$ cat config.mk
export PLATFORM = asap7
export DESIGN_NAME = mc_bus_driver_flat
export DESIGN_NICKNAME = d
export VERILOG_FILES = /design/src/rtl/bus_drv_pkg.sv /design/src/rtl/bus_if.sv /design/src/rtl/bus_pkt_fifo.sv /design/src/rtl/mc_bus_driver.sv /design/src/flat_wrapper.sv
export SDC_FILE = /design/constraint.sdc
export NUM_CORES = 1
export LEC_CHECK = 0
export BUFFER_PORTS_ARGS = -buffer_cell BUFx2_ASAP7_75t_R
export CAP_MARGIN = 10
export CORE_MARGIN = 1
export CORE_UTILIZATION = 59
export CORNER = WC
export DETAILED_ROUTE_END_ITERATION = 8
export GPL_TIMING_DRIVEN = 0
export PLACE_DENSITY = 0.84
export SETUP_SLACK_MARGIN = 2.0
export SLEW_MARGIN = 20
export SYNTH_ARGS = -nofsm -noshare
export SYNTH_HDL_FRONTEND = slang
export SYNTH_SLANG_ARGS = --single-unit
$ cat constraint.sdc
# times in ps, capacitances in fF
create_clock -name clk -period 608 [get_ports clk]
set_clock_uncertainty 10 [all_clocks]
set_input_delay 60.8 -clock clk [delete_from_list [all_inputs] [get_ports clk]]
set_output_delay 60.8 -clock clk [all_outputs]
set_load 1 [all_outputs]
$ cat src/rtl/bus_drv_pkg.sv
// Shared types for the column multicaster bus driver: packet payload and tag width.
package bus_drv_pkg;

   localparam int unsigned DATA_WIDTH = 16;
   localparam int unsigned NUM_COL    = 4;
   localparam int unsigned TW         = $clog2(NUM_COL) + 1;
   localparam int unsigned PSUM_W     = 2 * DATA_WIDTH;

   typedef struct packed {
      logic [TW-1:0]         tag;
      logic [DATA_WIDTH-1:0] ifmap;
      logic [DATA_WIDTH-1:0] fltr;
      logic [PSUM_W-1:0]     psum;
   } packet_t;

endpackage

$ cat src/rtl/bus_if.sv
// Column multicaster bus: the driver owns the B2M side, multicasters own the M2B side.
interface BUS_IF #(
   parameter int unsigned DATA_WIDTH = 16,
   parameter int unsigned NUM_COL    = 4
);
   localparam int unsigned TW = $clog2(NUM_COL) + 1;

   logic [DATA_WIDTH-1:0]   ifmap_data_B2M;
   logic [DATA_WIDTH-1:0]   fltr_data_B2M;
   logic [2*DATA_WIDTH-1:0] psum_data_B2M;
   logic                    CASTER_EN;
   logic                    READY;
   logic [TW-1:0]           ID;
   logic [7:0]              kernel_size;
   logic [2*DATA_WIDTH-1:0] psum_data_M2B;
   logic                    VALID;
   logic                    flush;
   logic                    flush_BUSY;

   modport BUS_port (
      output ifmap_data_B2M, fltr_data_B2M, psum_data_B2M,
      output CASTER_EN, READY, ID, kernel_size,
      input  psum_data_M2B, VALID, flush, flush_BUSY
   );

   modport M_port (
      input  ifmap_data_B2M, fltr_data_B2M, psum_data_B2M,
      input  CASTER_EN, READY, ID, kernel_size,
      output psum_data_M2B, VALID, flush, flush_BUSY
   );
endinterface

$ cat src/rtl/bus_pkt_fifo.sv
// Synchronous packet FIFO; clear has priority over push/pop and drops all contents.
module bus_pkt_fifo
   import bus_drv_pkg::*;
#(
   parameter int unsigned DEPTH = 4
) (
   input  logic                       clk,
   input  logic                       rst_n,
   input  logic                       push,
   input  logic                       pop,
   input  logic                       clear,
   input  packet_t                    wdata,
   output packet_t                    head,
   output logic [$clog2(DEPTH):0]     count,
   output logic                       empty,
   output logic                       full
);
   localparam int unsigned AW = $clog2(DEPTH);
   localparam int unsigned CW = AW + 1;

   packet_t         mem [DEPTH];
   logic [AW-1:0]   wr_ptr;
   logic [AW-1:0]   rd_ptr;
   logic [CW-1:0]   cnt;
   logic            do_push;
   logic            do_pop;

   assign empty   = (cnt == '0);
   assign full    = (cnt == CW'(DEPTH));
   assign count   = cnt;
   assign head    = mem[rd_ptr];
   assign do_push = push && !full;
   assign do_pop  = pop && !empty;

   // Pointer and occupancy tracking; a simultaneous push and pop leaves cnt unchanged.
   always_ff @(posedge clk or negedge rst_n) begin
      if (!rst_n) begin
         wr_ptr <= '0;
         rd_ptr <= '0;
         cnt    <= '0;
      end else if (clear) begin
         wr_ptr <= '0;
         rd_ptr <= '0;
         cnt    <= '0;
      end else begin
         if (do_push) wr_ptr <= wr_ptr + AW'(1);
         if (do_pop)  rd_ptr <= rd_ptr + AW'(1);
         case ({do_push, do_pop})
            2'b10:   cnt <= cnt + CW'(1);
            2'b01:   cnt <= cnt - CW'(1);
            default: cnt <= cnt;
         endcase
      end
   end

   // Storage needs no reset: occupancy alone decides what is valid.
   always_ff @(posedge clk) begin
      if (do_push && !clear) mem[wr_ptr] <= wdata;
   end

endmodule

$ cat src/rtl/mc_bus_driver.sv
// Initiator end of the column multicaster bus: queues tagged packets, broadcasts one per
// cycle with a CASTER_EN strobe, returns psums upstream and holds the kernel_size register.
module mc_bus_driver
   import bus_drv_pkg::*;
#(
   parameter int unsigned DATA_WIDTH = 16,
   parameter int unsigned NUM_COL    = 4,
   parameter int unsigned DEPTH      = 4
) (
   input  logic                      clk,
   input  logic                      rst_n,
   input  logic                      in_valid,
   output logic                      in_ready,
   input  logic [$clog2(NUM_COL):0]  in_tag,
   input  logic [DATA_WIDTH-1:0]     in_ifmap,
   input  logic [DATA_WIDTH-1:0]     in_fltr,
   input  logic [2*DATA_WIDTH-1:0]   in_psum,
   input  logic                      cfg_we,
   input  logic [7:0]                cfg_kernel_size,
   output logic                      out_valid,
   input  logic                      out_ready,
   output logic [2*DATA_WIDTH-1:0]   out_psum,
   output logic [15:0]               issue_cnt,
   BUS_IF.BUS_port                   bus
);
   localparam int unsigned IDW = $clog2(NUM_COL) + 1;
   localparam int unsigned PW  = 2 * DATA_WIDTH;
   localparam int unsigned CW  = $clog2(DEPTH) + 1;

   packet_t                pkt_in;
   packet_t                pkt_head;
   logic [CW-1:0]          fifo_count;
   logic                   fifo_empty;
   logic                   fifo_full;
   logic                   push_c;
   logic                   issue_c;
   logic                   ret_ready_c;

   logic                   caster_en_q;
   logic [IDW-1:0]         id_q;
   logic [DATA_WIDTH-1:0]  ifmap_q;
   logic [DATA_WIDTH-1:0]  fltr_q;
   logic [PW-1:0]          psum_q;
   logic [7:0]             kernel_size_q;

   assign pkt_in = '{tag: in_tag, ifmap: in_ifmap, fltr: in_fltr, psum: in_psum};

   // Space is judged on the registered count only, so a same-cycle pop never frees a slot.
   assign in_ready    = (fifo_count != CW'(DEPTH)) && !bus.flush;
   assign push_c      = in_valid && in_ready && !fifo_full;
   assign issue_c     = !fifo_empty && !bus.flush && !bus.flush_BUSY;
   assign ret_ready_c = !out_valid || out_ready;

   bus_pkt_fifo #(.DEPTH(DEPTH)) u_fifo (
      .clk   (clk),
      .rst_n (rst_n),
      .push  (push_c),
      .pop   (issue_c),
      .clear (bus.flush),
      .wdata (pkt_in),
      .head  (pkt_head),
      .count (fifo_count),
      .empty (fifo_empty),
      .full  (fifo_full)
   );

   // Broadcast registers: ID and data hold between strobes.
   always_ff @(posedge clk or negedge rst_n) begin
      if (!rst_n) begin
         caster_en_q <= 1'b0;
         id_q        <= '0;
         ifmap_q     <= '0;
         fltr_q      <= '0;
         psum_q      <= '0;
         issue_cnt   <= '0;
      end else begin
         caster_en_q <= issue_c;
         if (issue_c) begin
            id_q      <= pkt_head.tag;
            ifmap_q   <= pkt_head.ifmap;
            fltr_q    <= pkt_head.fltr;
            psum_q    <= pkt_head.psum;
            issue_cnt <= issue_cnt + 16'(1);
         end
      end
   end

   // Return path: single skid-free holding register.
   always_ff @(posedge clk or negedge rst_n) begin
      if (!rst_n) begin
         out_valid <= 1'b0;
         out_psum  <= '0;
      end else if (bus.VALID && ret_ready_c) begin
         out_valid <= 1'b1;
         out_psum  <= bus.psum_data_M2B;
      end else if (out_ready) begin
         out_valid <= 1'b0;
      end
   end

   always_ff @(posedge clk or negedge rst_n) begin
      if (!rst_n)      kernel_size_q <= '0;
      else if (cfg_we) kernel_size_q <= cfg_kernel_size;
   end

   assign bus.CASTER_EN      = caster_en_q;
   assign bus.ID             = id_q;
   assign bus.ifmap_data_B2M = ifmap_q;
   assign bus.fltr_data_B2M  = fltr_q;
   assign bus.psum_data_B2M  = psum_q;
   assign bus.kernel_size    = kernel_size_q;
   assign bus.READY          = ret_ready_c;

endmodule

$ cat src/flat_wrapper.sv
// flat-port wrapper written by rule: the top's interface ports become plain ports
module mc_bus_driver_flat import bus_drv_pkg::*;
#(
   parameter int unsigned DATA_WIDTH = 16,
   parameter int unsigned NUM_COL    = 4,
   parameter int unsigned DEPTH      = 4
)
  (clk, rst_n, in_valid, in_ready, in_tag, in_ifmap, in_fltr, in_psum, cfg_we, cfg_kernel_size, out_valid, out_ready, out_psum, issue_cnt, bus_ifmap_data_B2M, bus_fltr_data_B2M, bus_psum_data_B2M, bus_CASTER_EN, bus_READY, bus_ID, bus_kernel_size, bus_psum_data_M2B, bus_VALID, bus_flush, bus_flush_BUSY);
  BUS_IF #(.DATA_WIDTH(DATA_WIDTH), .NUM_COL(NUM_COL)) bus_i ();
  input  logic clk;
  input  logic rst_n;
  input  logic in_valid;
  output logic in_ready;
  input  logic [$clog2(NUM_COL):0] in_tag;
  input  logic [DATA_WIDTH-1:0] in_ifmap;
  input  logic [DATA_WIDTH-1:0] in_fltr;
  input  logic [2*DATA_WIDTH-1:0] in_psum;
  input  logic cfg_we;
  input  logic [7:0] cfg_kernel_size;
  output logic out_valid;
  input  logic out_ready;
  output logic [2*DATA_WIDTH-1:0] out_psum;
  output logic [15:0] issue_cnt;
  output wire logic [$bits(bus_i.ifmap_data_B2M)-1:0] bus_ifmap_data_B2M;
  output wire logic [$bits(bus_i.fltr_data_B2M)-1:0] bus_fltr_data_B2M;
  output wire logic [$bits(bus_i.psum_data_B2M)-1:0] bus_psum_data_B2M;
  output wire logic [$bits(bus_i.CASTER_EN)-1:0] bus_CASTER_EN;
  output wire logic [$bits(bus_i.READY)-1:0] bus_READY;
  output wire logic [$bits(bus_i.ID)-1:0] bus_ID;
  output wire logic [$bits(bus_i.kernel_size)-1:0] bus_kernel_size;
  input wire logic [$bits(bus_i.psum_data_M2B)-1:0] bus_psum_data_M2B;
  input wire logic [$bits(bus_i.VALID)-1:0] bus_VALID;
  input wire logic [$bits(bus_i.flush)-1:0] bus_flush;
  input wire logic [$bits(bus_i.flush_BUSY)-1:0] bus_flush_BUSY;
  assign bus_ifmap_data_B2M = bus_i.ifmap_data_B2M;
  assign bus_fltr_data_B2M = bus_i.fltr_data_B2M;
  assign bus_psum_data_B2M = bus_i.psum_data_B2M;
  assign bus_CASTER_EN = bus_i.CASTER_EN;
  assign bus_READY = bus_i.READY;
  assign bus_ID = bus_i.ID;
  assign bus_kernel_size = bus_i.kernel_size;
  assign bus_i.psum_data_M2B = bus_psum_data_M2B;
  assign bus_i.VALID = bus_VALID;
  assign bus_i.flush = bus_flush;
  assign bus_i.flush_BUSY = bus_flush_BUSY;
  mc_bus_driver #(.DATA_WIDTH(DATA_WIDTH), .NUM_COL(NUM_COL), .DEPTH(DEPTH)) u_core (.clk(clk), .rst_n(rst_n), .in_valid(in_valid), .in_ready(in_ready), .in_tag(in_tag), .in_ifmap(in_ifmap), .in_fltr(in_fltr), .in_psum(in_psum), .cfg_we(cfg_we), .cfg_kernel_size(cfg_kernel_size), .out_valid(out_valid), .out_ready(out_ready), .out_psum(out_psum), .issue_cnt(issue_cnt), .bus(bus_i));
endmodule
# --- Yosys cells after proc, flatten, opt, wreduce, memory -nomap -nowiden ---
# Memories as Yosys holds them, arrays and structs flattened. A register that Yosys moved wholly into a read port is not among the register bits.
# Index checks and enable logic that the tools add are counted.
word_totals:
  register_bits: 65
  ram_bits: 268
  wordCells: 49
  n_memories: 1
memory_table:
  columns: ["name", "words", "width", "read_ports", "rd_ports_with_merged_regs", "write_ports", "line", "rtl"]
  rows:
  - ["u_core.u_fifo.mem", 4, 67, 1, 1, 1, "bus_pkt_fifo.sv:21", "packet_t mem [DEPTH];"]
op_classes:
  n_addsub: 5
  n_eq_ne: 4
  muxes: 10
  reduce_logical: 21
op_table:
  columns: ["operator", "count"]
  rows:
  - ["$add A16 B1 Y16 const B", 1]
  - ["$logic_and A1 B1 Y1", 9]
  - ["$mux W2", 4]
  - ["$logic_not A1 Y1", 6]
  - ["$pmux W3 S2", 1]
  - ["$reduce_bool A2 Y1", 3]
  - ["$add A2 B1 Y2 const B", 2]
  - ["$mux W1", 4]
  - ["$add A3 B1 Y3 const B", 1]
  - ["$eq A3 B3 Y1 const B", 1]
  - ["$logic_not A3 Y1", 1]
  - ["$mux W3", 1]
  - ["$ne A3 B3 Y1 const B", 1]
  - ["$reduce_bool A3 Y1", 1]
  - ["$sub A3 B1 Y3 const B", 1]
  - ["$eq A2 B1 Y1 const B", 1]
  - ["$eq A2 B2 Y1 const B", 1]
  - ["$logic_or A1 B1 Y1", 1]

# --- Depth between registers and ports, before layout ---
# Gate-level depths: netlist of run 1.
depth:
  depth_word: 8
  depth_mapped: 8
  depth_no_buf: 6

# --- By module ---
# Synthesis of run 1 repeated with hierarchy kept, for this count alone.
unflattened:
  hier_cells: 2056
  hier_area_um2: 267.237
by_module_without_submodules:
  columns: ["module", "instances", "cells_each", "area_per_inst_um2"]
  rows:
  - ["bus_pkt_fifo", 1, 1521, 188.519]
  - ["mc_bus_driver", 1, 535, 78.717]

# --- Worst setup path after synthesis of run 1 ---
# Ideal clock, no wire load.
synth_timing:
  path_type: "reg-to-reg"
  start: "register u_core.issue_cnt[0]"
  end: "register u_core.issue_cnt[15]"
  setup_ps: 37.3
  t_arrival_ps: 431.2
  path_slack_ps: 129.5
  path_stages_with_launch: 7
  path_cell_list: "DFFASRHQNx1 OR4x1 OR3x2 OR4x1 BUFx6f OR5x1 XNOR2x1"
synth_via:
  elab_chain_cells: 1
synth_lines:
  columns: ["element", "line", "rtl"]
  rows:
  - ["start, declared", "mc_bus_driver.sv:23", "output logic [15:0] issue_cnt,"]
  - ["start signal, assigned", "mc_bus_driver.sv:83", "issue_cnt <= issue_cnt + 16'(1);"]
  - ["$add A16 B1 Y16", "mc_bus_driver.sv:83", null]
# Every way passes these cells.
# A chain may end at the register's enable or synchronous reset.

# --- Worst setup path in the final report of run 1 ---
layout_timing:
  start: "register u_core.u_fifo.cnt[1], in the netlist u_core.u_fifo.count[1]"
  end: "memory u_core.u_fifo.mem[1][15] (netlist name)"
layout_via:
  elab_chain_cells: 8
  elab_cells_between_ends: 10
  cone_classes: "eq/ne: 2; mux: 2; reduce/logical: 6"
layout_lines:
  columns: ["element", "line", "rtl"]
  rows:
  - ["start, declared", "bus_pkt_fifo.sv:24", "logic [CW-1:0] cnt;"]
  - ["start signal, assigned", "bus_pkt_fifo.sv:49", "2'b10: cnt <= cnt + CW'(1);"]
  - ["start signal, assigned", "bus_pkt_fifo.sv:50", "2'b01: cnt <= cnt - CW'(1);"]
  - ["start signal, assigned", "bus_pkt_fifo.sv:51", "default: cnt <= cnt;"]
  - ["$ne A3 B3 Y1", "mc_bus_driver.sv:49", "assign in_ready = (fifo_count != CW'(DEPTH)) && !bus.flush;"]
  - ["$logic_and A1 B1 Y1", "mc_bus_driver.sv:49", null]
  - ["$logic_and A1 B1 Y1 (2 in a row)", "mc_bus_driver.sv:50", "assign push_c = in_valid && in_ready && !fifo_full;"]
  - ["$logic_and A1 B1 Y1 (*)", "bus_pkt_fifo.sv:32", "assign do_push = push && !full;"]
  - ["$logic_and A1 B1 Y1 (*)", "bus_pkt_fifo.sv:58", "if (do_push && !clear) mem[wr_ptr] <= wdata;"]
  - ["$mux W1 (*)", "bus_pkt_fifo.sv:58", null]
  - ["$mux W1 (not written as such) (*)", "bus_pkt_fifo.sv:58", null]
  - ["end, declared", "bus_pkt_fifo.sv:21", null]
# Mark *: on every way between the ends. The rest lies on a longest branch, timed or not.

==> out/qor.txt, run 1 <==
CP bufs+invs -> 4
Placeable core area -> 426 um2
Grt ovf -> 0
First-pass GRT wire length -> 9840 um
Post-route ant nets -> 0
Wire per inst -> 2.15 um
DRC -> 0
Top cells by area, synth -> DFFHQNx1 (31%), DFFASRHQNx1 (20%), NAND2x1 (9.3%)
Final TNS setup -> 0 ps
Gr usage total -> 14.3%
Share of cells above drive strength 1 -> 47.5%
Vias after detailed routing -> 20400
Reg2Reg Depth -> 8
Final hold slack -> 12.6 ps
Syn_area_per_cell -> 0.135 um2
CTS tree -> done
# diodes -> 0
Placer Congestion -> 0.578
Synth-to-Final Area Change -> 28.4%
Status -> finished, final reports clean
HP Class -> in -> reg
Finished Cell Area -> 328 um2
Min-Delay Endpoint -> u_core.u_fifo.count[0]
I/O pins -> 242
R2R Path Start -> u_core.u_fifo.count[1]
Crit Path Category -> reg -> reg
Initial Util -> 60.1%
Pin count of the biggest net entering global routing -> 53
Fmax achieved -> 1750 MHz
Leading area contributor after synthesis -> DFFHQNx1
Reg clk slew, reported paths -> 25 ps
Critical path, cell by cell -> NAND2x1 -> NOR2x1 -> OR5x2 -> BUFx2 -> BUFx3 -> BUFx2 -> OA21x2 -> BUFx2
Data arrival, critical path -> 705 ps
Synth top area share -> 30.6%
Vias/cell -> 6.93
Slowest cell on the critical path -> DFFASRHQNx1
Pwr per Cell Area -> 6230 nW/um2
Max-cap violation count -> 0
Slew @ Worst Pin -> 159 ps
Total count of hold-check failures in the final report -> 0
Clock latency on the worst-skew pair -> 153 ps
CP delay by family, top -> buffers and inverters
Endpoint class of the critical path -> register
Final slew viol count -> 0
Drt first-iter violations -> 386
H-Tree Depth -> 2
CTS root buf -> BUFx4
Detailed Route WL -> 6340 um
Asr flop ratio synth -> 33.0%
Row cnt -> 76
Final Setup Violations -> 0
Tot Pwr -> 0.00205 W
Die X -> 22.8 um
Syn Inst Count -> 1894
Die H -> 22.8 um
Sequential-to-total area share from yosys stat -> 50.1%
Total die area -> 521 um2
Top FF cell, synth -> DFFHQNx1
RSZ-0062 raised after global routing -> no
Period utilization -> 94.1%
Total CTS buffers -> 48
Minimum clock period after layout -> 572 ps
Req. time, crit path -> 741 ps
Distinct cells, synth -> 26
Hold Path Stages -> 4
Setup crit start kind -> register
CTS Sinks -> 400
# port buffers -> 240
Peak supply drop -> 0.00249 V
Nets -> 2869
Hpwl dp -> 3940 um
Post-place instance area -> 284 um2
CP max stage delay -> 124 ps
Most used cell, CP -> BUFx2
Post-CTS setup buffer count -> 0
Post-Syn Area -> 256 um2
CP max FO -> 10
Placed cells -> 2419
YS warnings -> 1
Drt first pass iters -> 4
Worst r2r dst -> u_core.u_fifo.mem[1][15]
Vias in the first global route -> 19200
Seq cells post-synth -> 400
Slew headroom -> 50.4%
Clk buf depth -> 3
Hold Startpoint -> bus_flush_BUSY
Non-Filler Instances -> 2942
LEAKAGE -> 3650 nW
Flop2flop setup slack -> 36 ps
## flip-flops by register name, summed over array words and instances, names as in the netlist
register and flops:
u_core.u_fifo.mem 268, u_core.bus.psum_data_B2M 32, u_core.out_psum 32, u_core.bus.fltr_data_B2M 16, u_core.bus.ifmap_data_B2M 16, u_core.issue_cnt 16, u_core.bus.kernel_size 8, u_core.bus.ID 3
u_core.u_fifo.count 3, u_core.u_fifo.rd_ptr 2, u_core.u_fifo.wr_ptr 2, u_core.bus.CASTER_EN 1, u_core.out_valid 1
## layout make-up
cell class | instances | area, um2
fillers | 1892 | 97.3
multi-input cells | 1091 | 106
inverters | 270 | 11.8
well taps | 152 | 4.43
plain buffers | 132 | 9.83
repair buffers | 679 | 50.3
flip-flops and latches | 400 | 128
clock buffers | 82 | 11.9
clock inverters | 4 | 0.175
tie cells | 132 | 5.77
## layer usage
metal	up-vias	share of wire (%)	GRT usage [%]	routed length (um)
M1	7670	-	-	-
M2	10900	34	33.0	2120
M3	1673	51	30.2	3200
M4	186	13	3.74	844
M5	0	2.6	2.76	165
M6	0	0	0	0
M7	-	0	0	0
## placed cells by master (no fill, tap or decap), types with 2 or more instances in the layout
| master | n |
|---|---|
| BUFx2 | 811 |
| BUFx8 | 46 |
| AND2x2 | 74 |
| OR5x2 | 3 |
| BUFx24 | 2 |
| DFFASRHQNx1 | 132 |
| OR4x1 | 5 |
| NAND2x1 | 271 |
| BUFx4 | 7 |
| XNOR2x1 | 3 |
| NOR2x1 | 109 |
| OR3x1 | 11 |
| BUFx4f | 14 |
| AOI21x1 | 68 |
| AND3x1 | 6 |
| TIEHIx1 | 132 |
| BUFx10 | 2 |
| XNOR2x2 | 9 |
| INVx1 | 273 |
| OA21x2 | 203 |
| BUFx3 | 9 |
| AO21x1 | 180 |
| OAI21x1 | 6 |
| OA211x2 | 137 |
| DFFHQNx1 | 268 |
| OR2x2 | 2 |
## worst max-delay path by stage
stage,start,end,cells after the start,slack [ps]
global route,u_core.u_fifo.count[1],u_core.u_fifo.mem[1][15],8,23
finish,u_core.u_fifo.count[1],u_core.u_fifo.mem[1][15],8,36
CTS,u_core.u_fifo.count[1],u_core.bus.psum_data_B2M[2],7,25
floorplan,u_core.issue_cnt[0],u_core.issue_cnt[15],6,130
detailed placement,u_core.u_fifo.count[1],u_core.bus.psum_data_B2M[2],7,36
global placement,u_core.u_fifo.count[1],u_core.bus.fltr_data_B2M[15],7,34
## cell usage after synthesis (2+ instances only)
cell type / instances
OA211x2: 137
XNOR2x1: 3
DFFASRHQNx1: 132
BUFx2: 122
INVx1: 270
NAND2x1: 271
BUFx3: 9
AND3x1: 6
OA21x2: 203
DFFHQNx1: 268
XNOR2x2: 9
OR3x1: 11
OR5x2: 3
OR4x1: 5
AND2x2: 74
AOI21x1: 68
AO21x1: 180
NOR2x1: 109
OR2x2: 2
OAI21x1: 6
## logic make-up (layout without fill, tap and decap cells)
kind of cell / after synthesis / after routing / synth area share [%]
other: 1 / 132 / 0.0171
XOR/XNOR: 12 / 12 / 0.770
flip-flops: 400 / 400 / 50.1
buffers and inverters: 402 / 1167 / 8.46
AND/OR/NAND/NOR: 485 / 485 / 16.7
AO/OA/AOI/OAI: 594 / 594 / 23.9
## worst register-to-register path, delay by kind of cell (launching register included)
family | cells | stage delay, ps
buffers and inverters | 4 | 209
AO/OA/AOI/OAI | 1 | 47
flip-flops | 1 | 124
AND/OR/NAND/NOR | 3 | 172
## through the flow
step           utilization [%]  setup WS [ps]
6_report                  77.1           36.1
3_3_place_gp              66.6           34.2
2_1_floorplan                -            130
4_1_cts                   76.7           24.9
3_5_place_dp              66.8           36.1
5_1_grt                   77.1           22.9
## report_power, final
group | switching [W] | internal (W) | total (W)
combinational | 0.000232 | 0.000353 | 0.000588
sequential | 0.000117 | 0.000844 | 0.000963
clock | 0.000213 | 0.000281 | 0.000494
total | 0.000563 | 0.00148 | 0.00205
## timing repair
item / 4_1_cts / 5_1_grt
hold buffers: 412 / 25
hold endpoints to repair: 413 / 25
endpoints found under the setup margin: 0 / 1
Power figures use the tool's default switching activity.
==> run 2, diff against run 1 <==
Settings changed: CORE_UTILIZATION 59 to 60, PLACE_DENSITY 0.84 to 0.85.
Clock period 608 ps to 700 ps, I/O delays scaled along.
==> run 2 against run 1 <==
Compared with the run above:
- count of clock-buffer cells in the layout is 3 lower
- combinational power is 14% lower
- sequential power is 13% lower
- maximum frequency is 1.2% lower
- die area is 1.5% lower
- global-route usage is 0.25 points higher
- sequential share of layout area is 0.28 points higher
- utilization is 0.051 points higher
- wire length is 2.1% lower
- register-to-register slack better by 85 ps
==> out/qor.txt, run 2 (synthesis gave the netlist of run 1 again) <==
CP max stage delay -> 120 ps
I/O pins -> 242
H-Tree Depth -> 2
Data arrival, critical path -> 685 ps
Setup WS pre-CTS -> 135 ps
Minimum clock period after layout -> 579 ps
Post-CTS setup buffer count -> 0
Setup WS post-layout -> 121 ps
Placed cells -> 2419
Slew @ Worst Pin -> 154 ps
Post-route ant nets -> 0
Reg clk slew, reported paths -> 23 ps
Finished Cell Area -> 326 um2
Slew headroom -> 51.8%
First-pass GRT wire length -> 9710 um
GRT M2 Usage -> 32.9%
M3 Use GR -> 31.5%
Commonest non-fill, non-tap cells in the layout -> BUFx2 (779), INVx1 (272), NAND2x1 (271)
Hpwl dp -> 3910 um
Pin count of the biggest net entering global routing -> 55
Final TNS setup -> 0 ps
Crit Path Category -> reg -> reg
Placeable core area -> 422 um2
Total CTS buffers -> 48
Flop2flop setup slack -> 121 ps
Synth-to-Final Area Change -> 27.5%
# diodes -> 0
Pwr per Cell Area -> 5430 nW/um2
Fmax achieved -> 1730 MHz
R2R Path Start -> u_core.u_fifo.count[1]
Vias after detailed routing -> 20100
Non-Filler Instances -> 2911
Total count of hold-check failures in the final report -> 0
Most flops, register -> u_core.u_fifo.mem
Drt first pass iters -> 4
# port buffers -> 240
DRC -> 0
Req. time, crit path -> 806 ps
Drt first-iter violations -> 361
M4 usage in global routing -> 3.41%
Final Setup Violations -> 0
Grt ovf -> 0
Clock latency on the worst-skew pair -> 156 ps
M3 Routed Length -> 3150 um
Detailed Route WL -> 6200 um
CTS root buf -> BUFx4
RSZ-0062 raised after global routing -> no
Placer Congestion -> 0.562
Setup crit start kind -> register
Post-place instance area -> 284 um2
Reg2Reg Depth -> 7
Endpoint class of the critical path -> register
CP max FO -> 10
Die X -> 22.6 um
CTS Hold Bufs -> 399
Clk buf depth -> 3
Worst Setup SP -> u_core.u_fifo.count[1]
CTS tree -> done
Initial Util -> 60.6%
Hold Path Stages -> 5
Die H -> 22.6 um
Gr usage total -> 14.5%
Slowest cell on the critical path -> DFFASRHQNx1
Vias in the first global route -> 19100
HP Class -> in -> reg
LEAKAGE -> 3620 nW
CTS Sinks -> 400
Wire per inst -> 2.13 um
Peak supply drop -> 0.00227 V
WL M4 -> 789 um
Period utilization -> 82.7%
Critical path, cell by cell -> AND3x1 -> OR3x1 -> BUFx2 -> INVx1 -> BUFx2 -> OA211x2 -> AOI21x1
Most common library cell in the layout ignoring fill and taps -> BUFx2
Worst setup path end -> u_core.bus.ifmap_data_B2M[0]
Most used cell, CP -> BUFx2
Vias/cell -> 6.89
Row cnt -> 76
Routed length on M2 -> 2110 um
Status -> finished, final reports clean
Share of cells above drive strength 1 -> 46.9%
Largest register FFs -> 268
Worst r2r dst -> u_core.bus.ifmap_data_B2M[0]
Final slew viol count -> 0
Total die area -> 513 um2
Nets -> 2837
Busiest grt layer -> M2
Max-cap violation count -> 0
## run 2: cell types whose count changed in the layout (fill, tap and decap cells not counted), moves of 4 or more
cell / previous run / this run
BUFx10: 2 / 6
INVx3: 0 / 6
BUFx4f: 14 / 8
BUFx2: 811 / 779
## run 2: metal layers
layer | part of all wire (%) | vias up
M7 | 0 | -
M6 | 0 | 0
M5 | 2.5 | 0
M4 | 13 | 170
M3 | 51 | 1505
M2 | 34 | 10800
M1 | - | 7607
## run 2: area by class of cell
cell class | instances | area [um2]
clock buffer | 79 | 11.6
fill | 1876 | 96.3
sequential | 400 | 128
multi-input combinational | 1091 | 106
timing repair buffer | 647 | 48.0
clock inverter | 8 | 0.525
inverter | 270 | 11.8
tie | 132 | 5.77
tap | 152 | 4.43
buffer | 132 | 9.83
## run 2: report_power, final
part / total, W / internal (W) / switching [W] / leakage, nW
logic: 0.000506 / 0.000305 / 0.000199 / 2200
registers: 0.000835 / 0.000733 / 0.000101 / 1200
clock network: 0.000430 / 0.000242 / 0.000187 / 218
## run 2: how the worst min path moves through the flow
stage	start	endpoint	slack (ps)
final	bus_psum_data_M2B[15]	u_core.out_psum[15]	16
after global routing	bus_psum_data_M2B[15]	u_core.out_psum[15]	0.7
after CTS	bus_flush	u_core.u_fifo.rd_ptr[0]	0.05
after detailed placement	rst_n	u_core.bus.kernel_size[0]	73
after global placement	u_core.bus.psum_data_B2M[31]	u_core.bus.psum_data_B2M[31]	73
after floorplan	rst_n	u_core.bus.CASTER_EN	32
## run 2: critical path, delay by kind of cell, from the launching register on
| kind | cells | cell delay (ps) |
|---|---|---|
| compound gates | 2 | 94 |
| buf+inv | 3 | 197 |
| flops | 1 | 120 |
| simple gates | 2 | 110 |
## run 2: metrics by stage
step | util, % | power [W] | hold WS (ps)
2_1_floorplan | - | 0.00118 | 31.8
3_3_place_gp | 67.1 | 0.00129 | 73.5
3_5_place_dp | 67.3 | 0.00130 | 72.8
4_1_cts | 77.1 | 0.00176 | 0.0518
5_1_grt | 77.2 | 0.00183 | 0.749
6_report | 77.2 | 0.00177 | 15.9
==> run 3, diff against run 2 <==
Settings changed: CORE_UTILIZATION 60 to 59, PLACE_DENSITY 0.85 to 0.84.
Clock period 700 ps to 545 ps, I/O delays scaled along.
==> run 3 against run 2 <==
Compared with the run above:
- count of clock-buffer cells in the layout is 3 higher
- clock power is 28% higher
- first-iteration DRC count is 4.2% lower
- worst hold slack worse by 5.1 ps
- sequential power is 28% higher
- combinational power is 25% higher
- utilization is 0.81 points lower
- via count is 0.33% higher
- power is 27% higher
- cell count is 0.52% lower
- flip-flop and latch count stayed put
- cell area is 0.27% lower
- highest routed layer unchanged
==> out/qor.txt, run 3 (synthesis gave the netlist of run 1 again) <==
Wire per inst -> 2.17 um
Hpwl dp -> 3940 um
Peak supply drop -> 0.00306 V
Detailed Route WL -> 6280 um
Share of cells above drive strength 1 -> 46.6%
HP Class -> in -> reg
Total count of hold-check failures in the final report -> 0
CTS Sinks -> 400
Clk buf depth -> 3
Largest register FFs -> 268
FILL cells -> 1921
Data arrival, critical path -> 661 ps
Initial Util -> 60.1%
Final Setup Violations -> 0
Vias in the first global route -> 19000
Req. time, crit path -> 676 ps
I/O pins -> 242
Slew @ Worst Pin -> 144 ps
Endpoint class of the critical path -> register
Placeable core area -> 426 um2
Slew headroom -> 55.1%
WL M4 -> 783 um
Most common library cell in the layout ignoring fill and taps -> BUFx2
Post-route ant nets -> 0
LEAKAGE -> 3600 nW
Row cnt -> 76
RSZ-0062 raised after global routing -> no
H-Tree Depth -> 2
CP delay by family, top -> buffers and inverters
Critical path, cell by cell -> BUFx3 -> NAND2x1 -> NOR2x1 -> OR5x2 -> BUFx2 -> BUFx3 -> BUFx3 -> OA21x2
CP bufs+invs -> 4
Drt first-iter violations -> 346
Slowest cell on the critical path -> OR5x2
Synth-to-Final Area Change -> 27.1%
Final TNS setup -> 0 ps
Total CTS buffers -> 48
# diodes -> 0
Final hold slack -> 10.8 ps
Placer Congestion -> 0.578
Max-cap violation count -> 0
Commonest non-fill, non-tap cells in the layout -> BUFx2 (760), INVx1 (273), NAND2x1 (271)
CTS tree -> done
Minimum clock period after layout -> 530 ps
# port buffers -> 240
DR top layer -> M5
M3 Routed Length -> 3140 um
Status -> finished, final reports clean
DRC -> 0
CTS root buf -> BUFx4
Gr usage total -> 14.4%
Grt ovf -> 0
Reg clk slew, reported paths -> 24 ps
Period utilization -> 97.3%
Die H -> 22.8 um
Nets -> 2823
CP max stage delay -> 88 ps
Pwr per Cell Area -> 6950 nW/um2
Pin count of the biggest net entering global routing -> 53
Vias/cell -> 6.95
CP max FO -> 10
First-pass GRT wire length -> 9870 um
Fmax achieved -> 1890 MHz
Vias after detailed routing -> 20100
Most flops, register -> u_core.u_fifo.mem
Crit Path Category -> reg -> reg
Setup crit start kind -> register
Most used cell, CP -> BUFx3
Total die area -> 521 um2
Routed length on M2 -> 2180 um
Drt first pass iters -> 4
Clock latency on the worst-skew pair -> 154 ps
Final slew viol count -> 0
Die X -> 22.8 um
==> run 3: cell types whose count changed in the layout (fill, tap and decap cells not counted) <==
cell,delta
INVx4,+1
BUFx8,+1
BUFx24,+1
BUFx2,-19
INVx3,-6
BUFx3,+4
BUFx4f,+7
INVx1,+1
BUFx10,-4
BUFx6f,-1
==> run 3: final timing paths <==
| check | slack (ps) | depth (start not counted) | endpoint | from |
|---|---|---|---|---|
| setup / recovery | 15 | 8 | u_core.u_fifo.mem[3][17] | u_core.u_fifo.count[0] |
| hold / removal | 11 | 5 | u_core.issue_cnt[2] | bus_flush |
| setup reg to reg | 15 | 8 | u_core.u_fifo.mem[3][17] | u_core.u_fifo.count[0] |
| hold reg to reg | 74 | 1 | u_core.bus.ID[2] | u_core.bus.ID[2] |
| max in group asynchronous | 315 | 8 | u_core.bus.psum_data_B2M[9] | rst_n |
| min in group asynchronous | 18 | 6 | u_core.bus.fltr_data_B2M[8] | rst_n |
==> run 3: repair_timing <==
item                                    4_1_cts  5_1_grt
hold buffers                                388        0
setup buffers                                 1        2
endpoints found under the hold margin       413        0
pin swaps                                     0        0
endpoints found under the setup margin       77      111
==> run 3: layout make-up <==
| cell class | count | area [um2] | share of cell area (%) |
|---|---|---|---|
| flip-flops and latches | 400 | 128 | 39.4 |
| multi-input cells | 1091 | 106 | 32.5 |
| repair buffers | 633 | 47.0 | 14.5 |
| clock buffers | 82 | 11.9 | 3.67 |
| inverters | 270 | 11.9 | 3.65 |
| plain buffers | 132 | 9.91 | 3.05 |
| tie cells | 132 | 5.77 | 1.78 |
| well taps | 152 | 4.43 | 1.36 |
| clock inverters | 4 | 0.175 | 0.0538 |
==> run 3: tightest hold or removal path, stage by stage <==
cell,delay (ps)
BUFx2,19
BUFx2,37
OR4x1,40
OAI21x1,15
AND2x2,29
==> run 3: stage by stage <==
step	cells	power (W)	setup slack (ps)	cell area (um2)	utilization (%)
floorplan	2025	0.00151	66.5	261	-
global placement	2417	0.00165	-28.8	283	66.6
detailed placement	2419	0.00167	-26.9	284	66.8
CTS	2894	0.00225	6.19	325	76.3
global route	2896	0.00232	2.62	325	76.4
finish	2896	0.00226	14.6	325	76.4
==> run 3: metal layers <==
| layer | GRT usage, % | up-vias |
|---|---|---|
| M4 | 3.74 | 184 |
| M5 | 2.95 | 0 |
| M3 | 30.1 | 1554 |
| M7 | 0 | - |
| M6 | 0 | 0 |
| M2 | 33.3 | 10800 |
| M1 | - | 7579 |
==> run 3: report_power, final <==
part | switching, W | internal [W]
Clock | 0.000236 | 0.000314
Combinational | 0.000253 | 0.000379
Sequential | 0.000131 | 0.000942
Total | 0.000620 | 0.00163
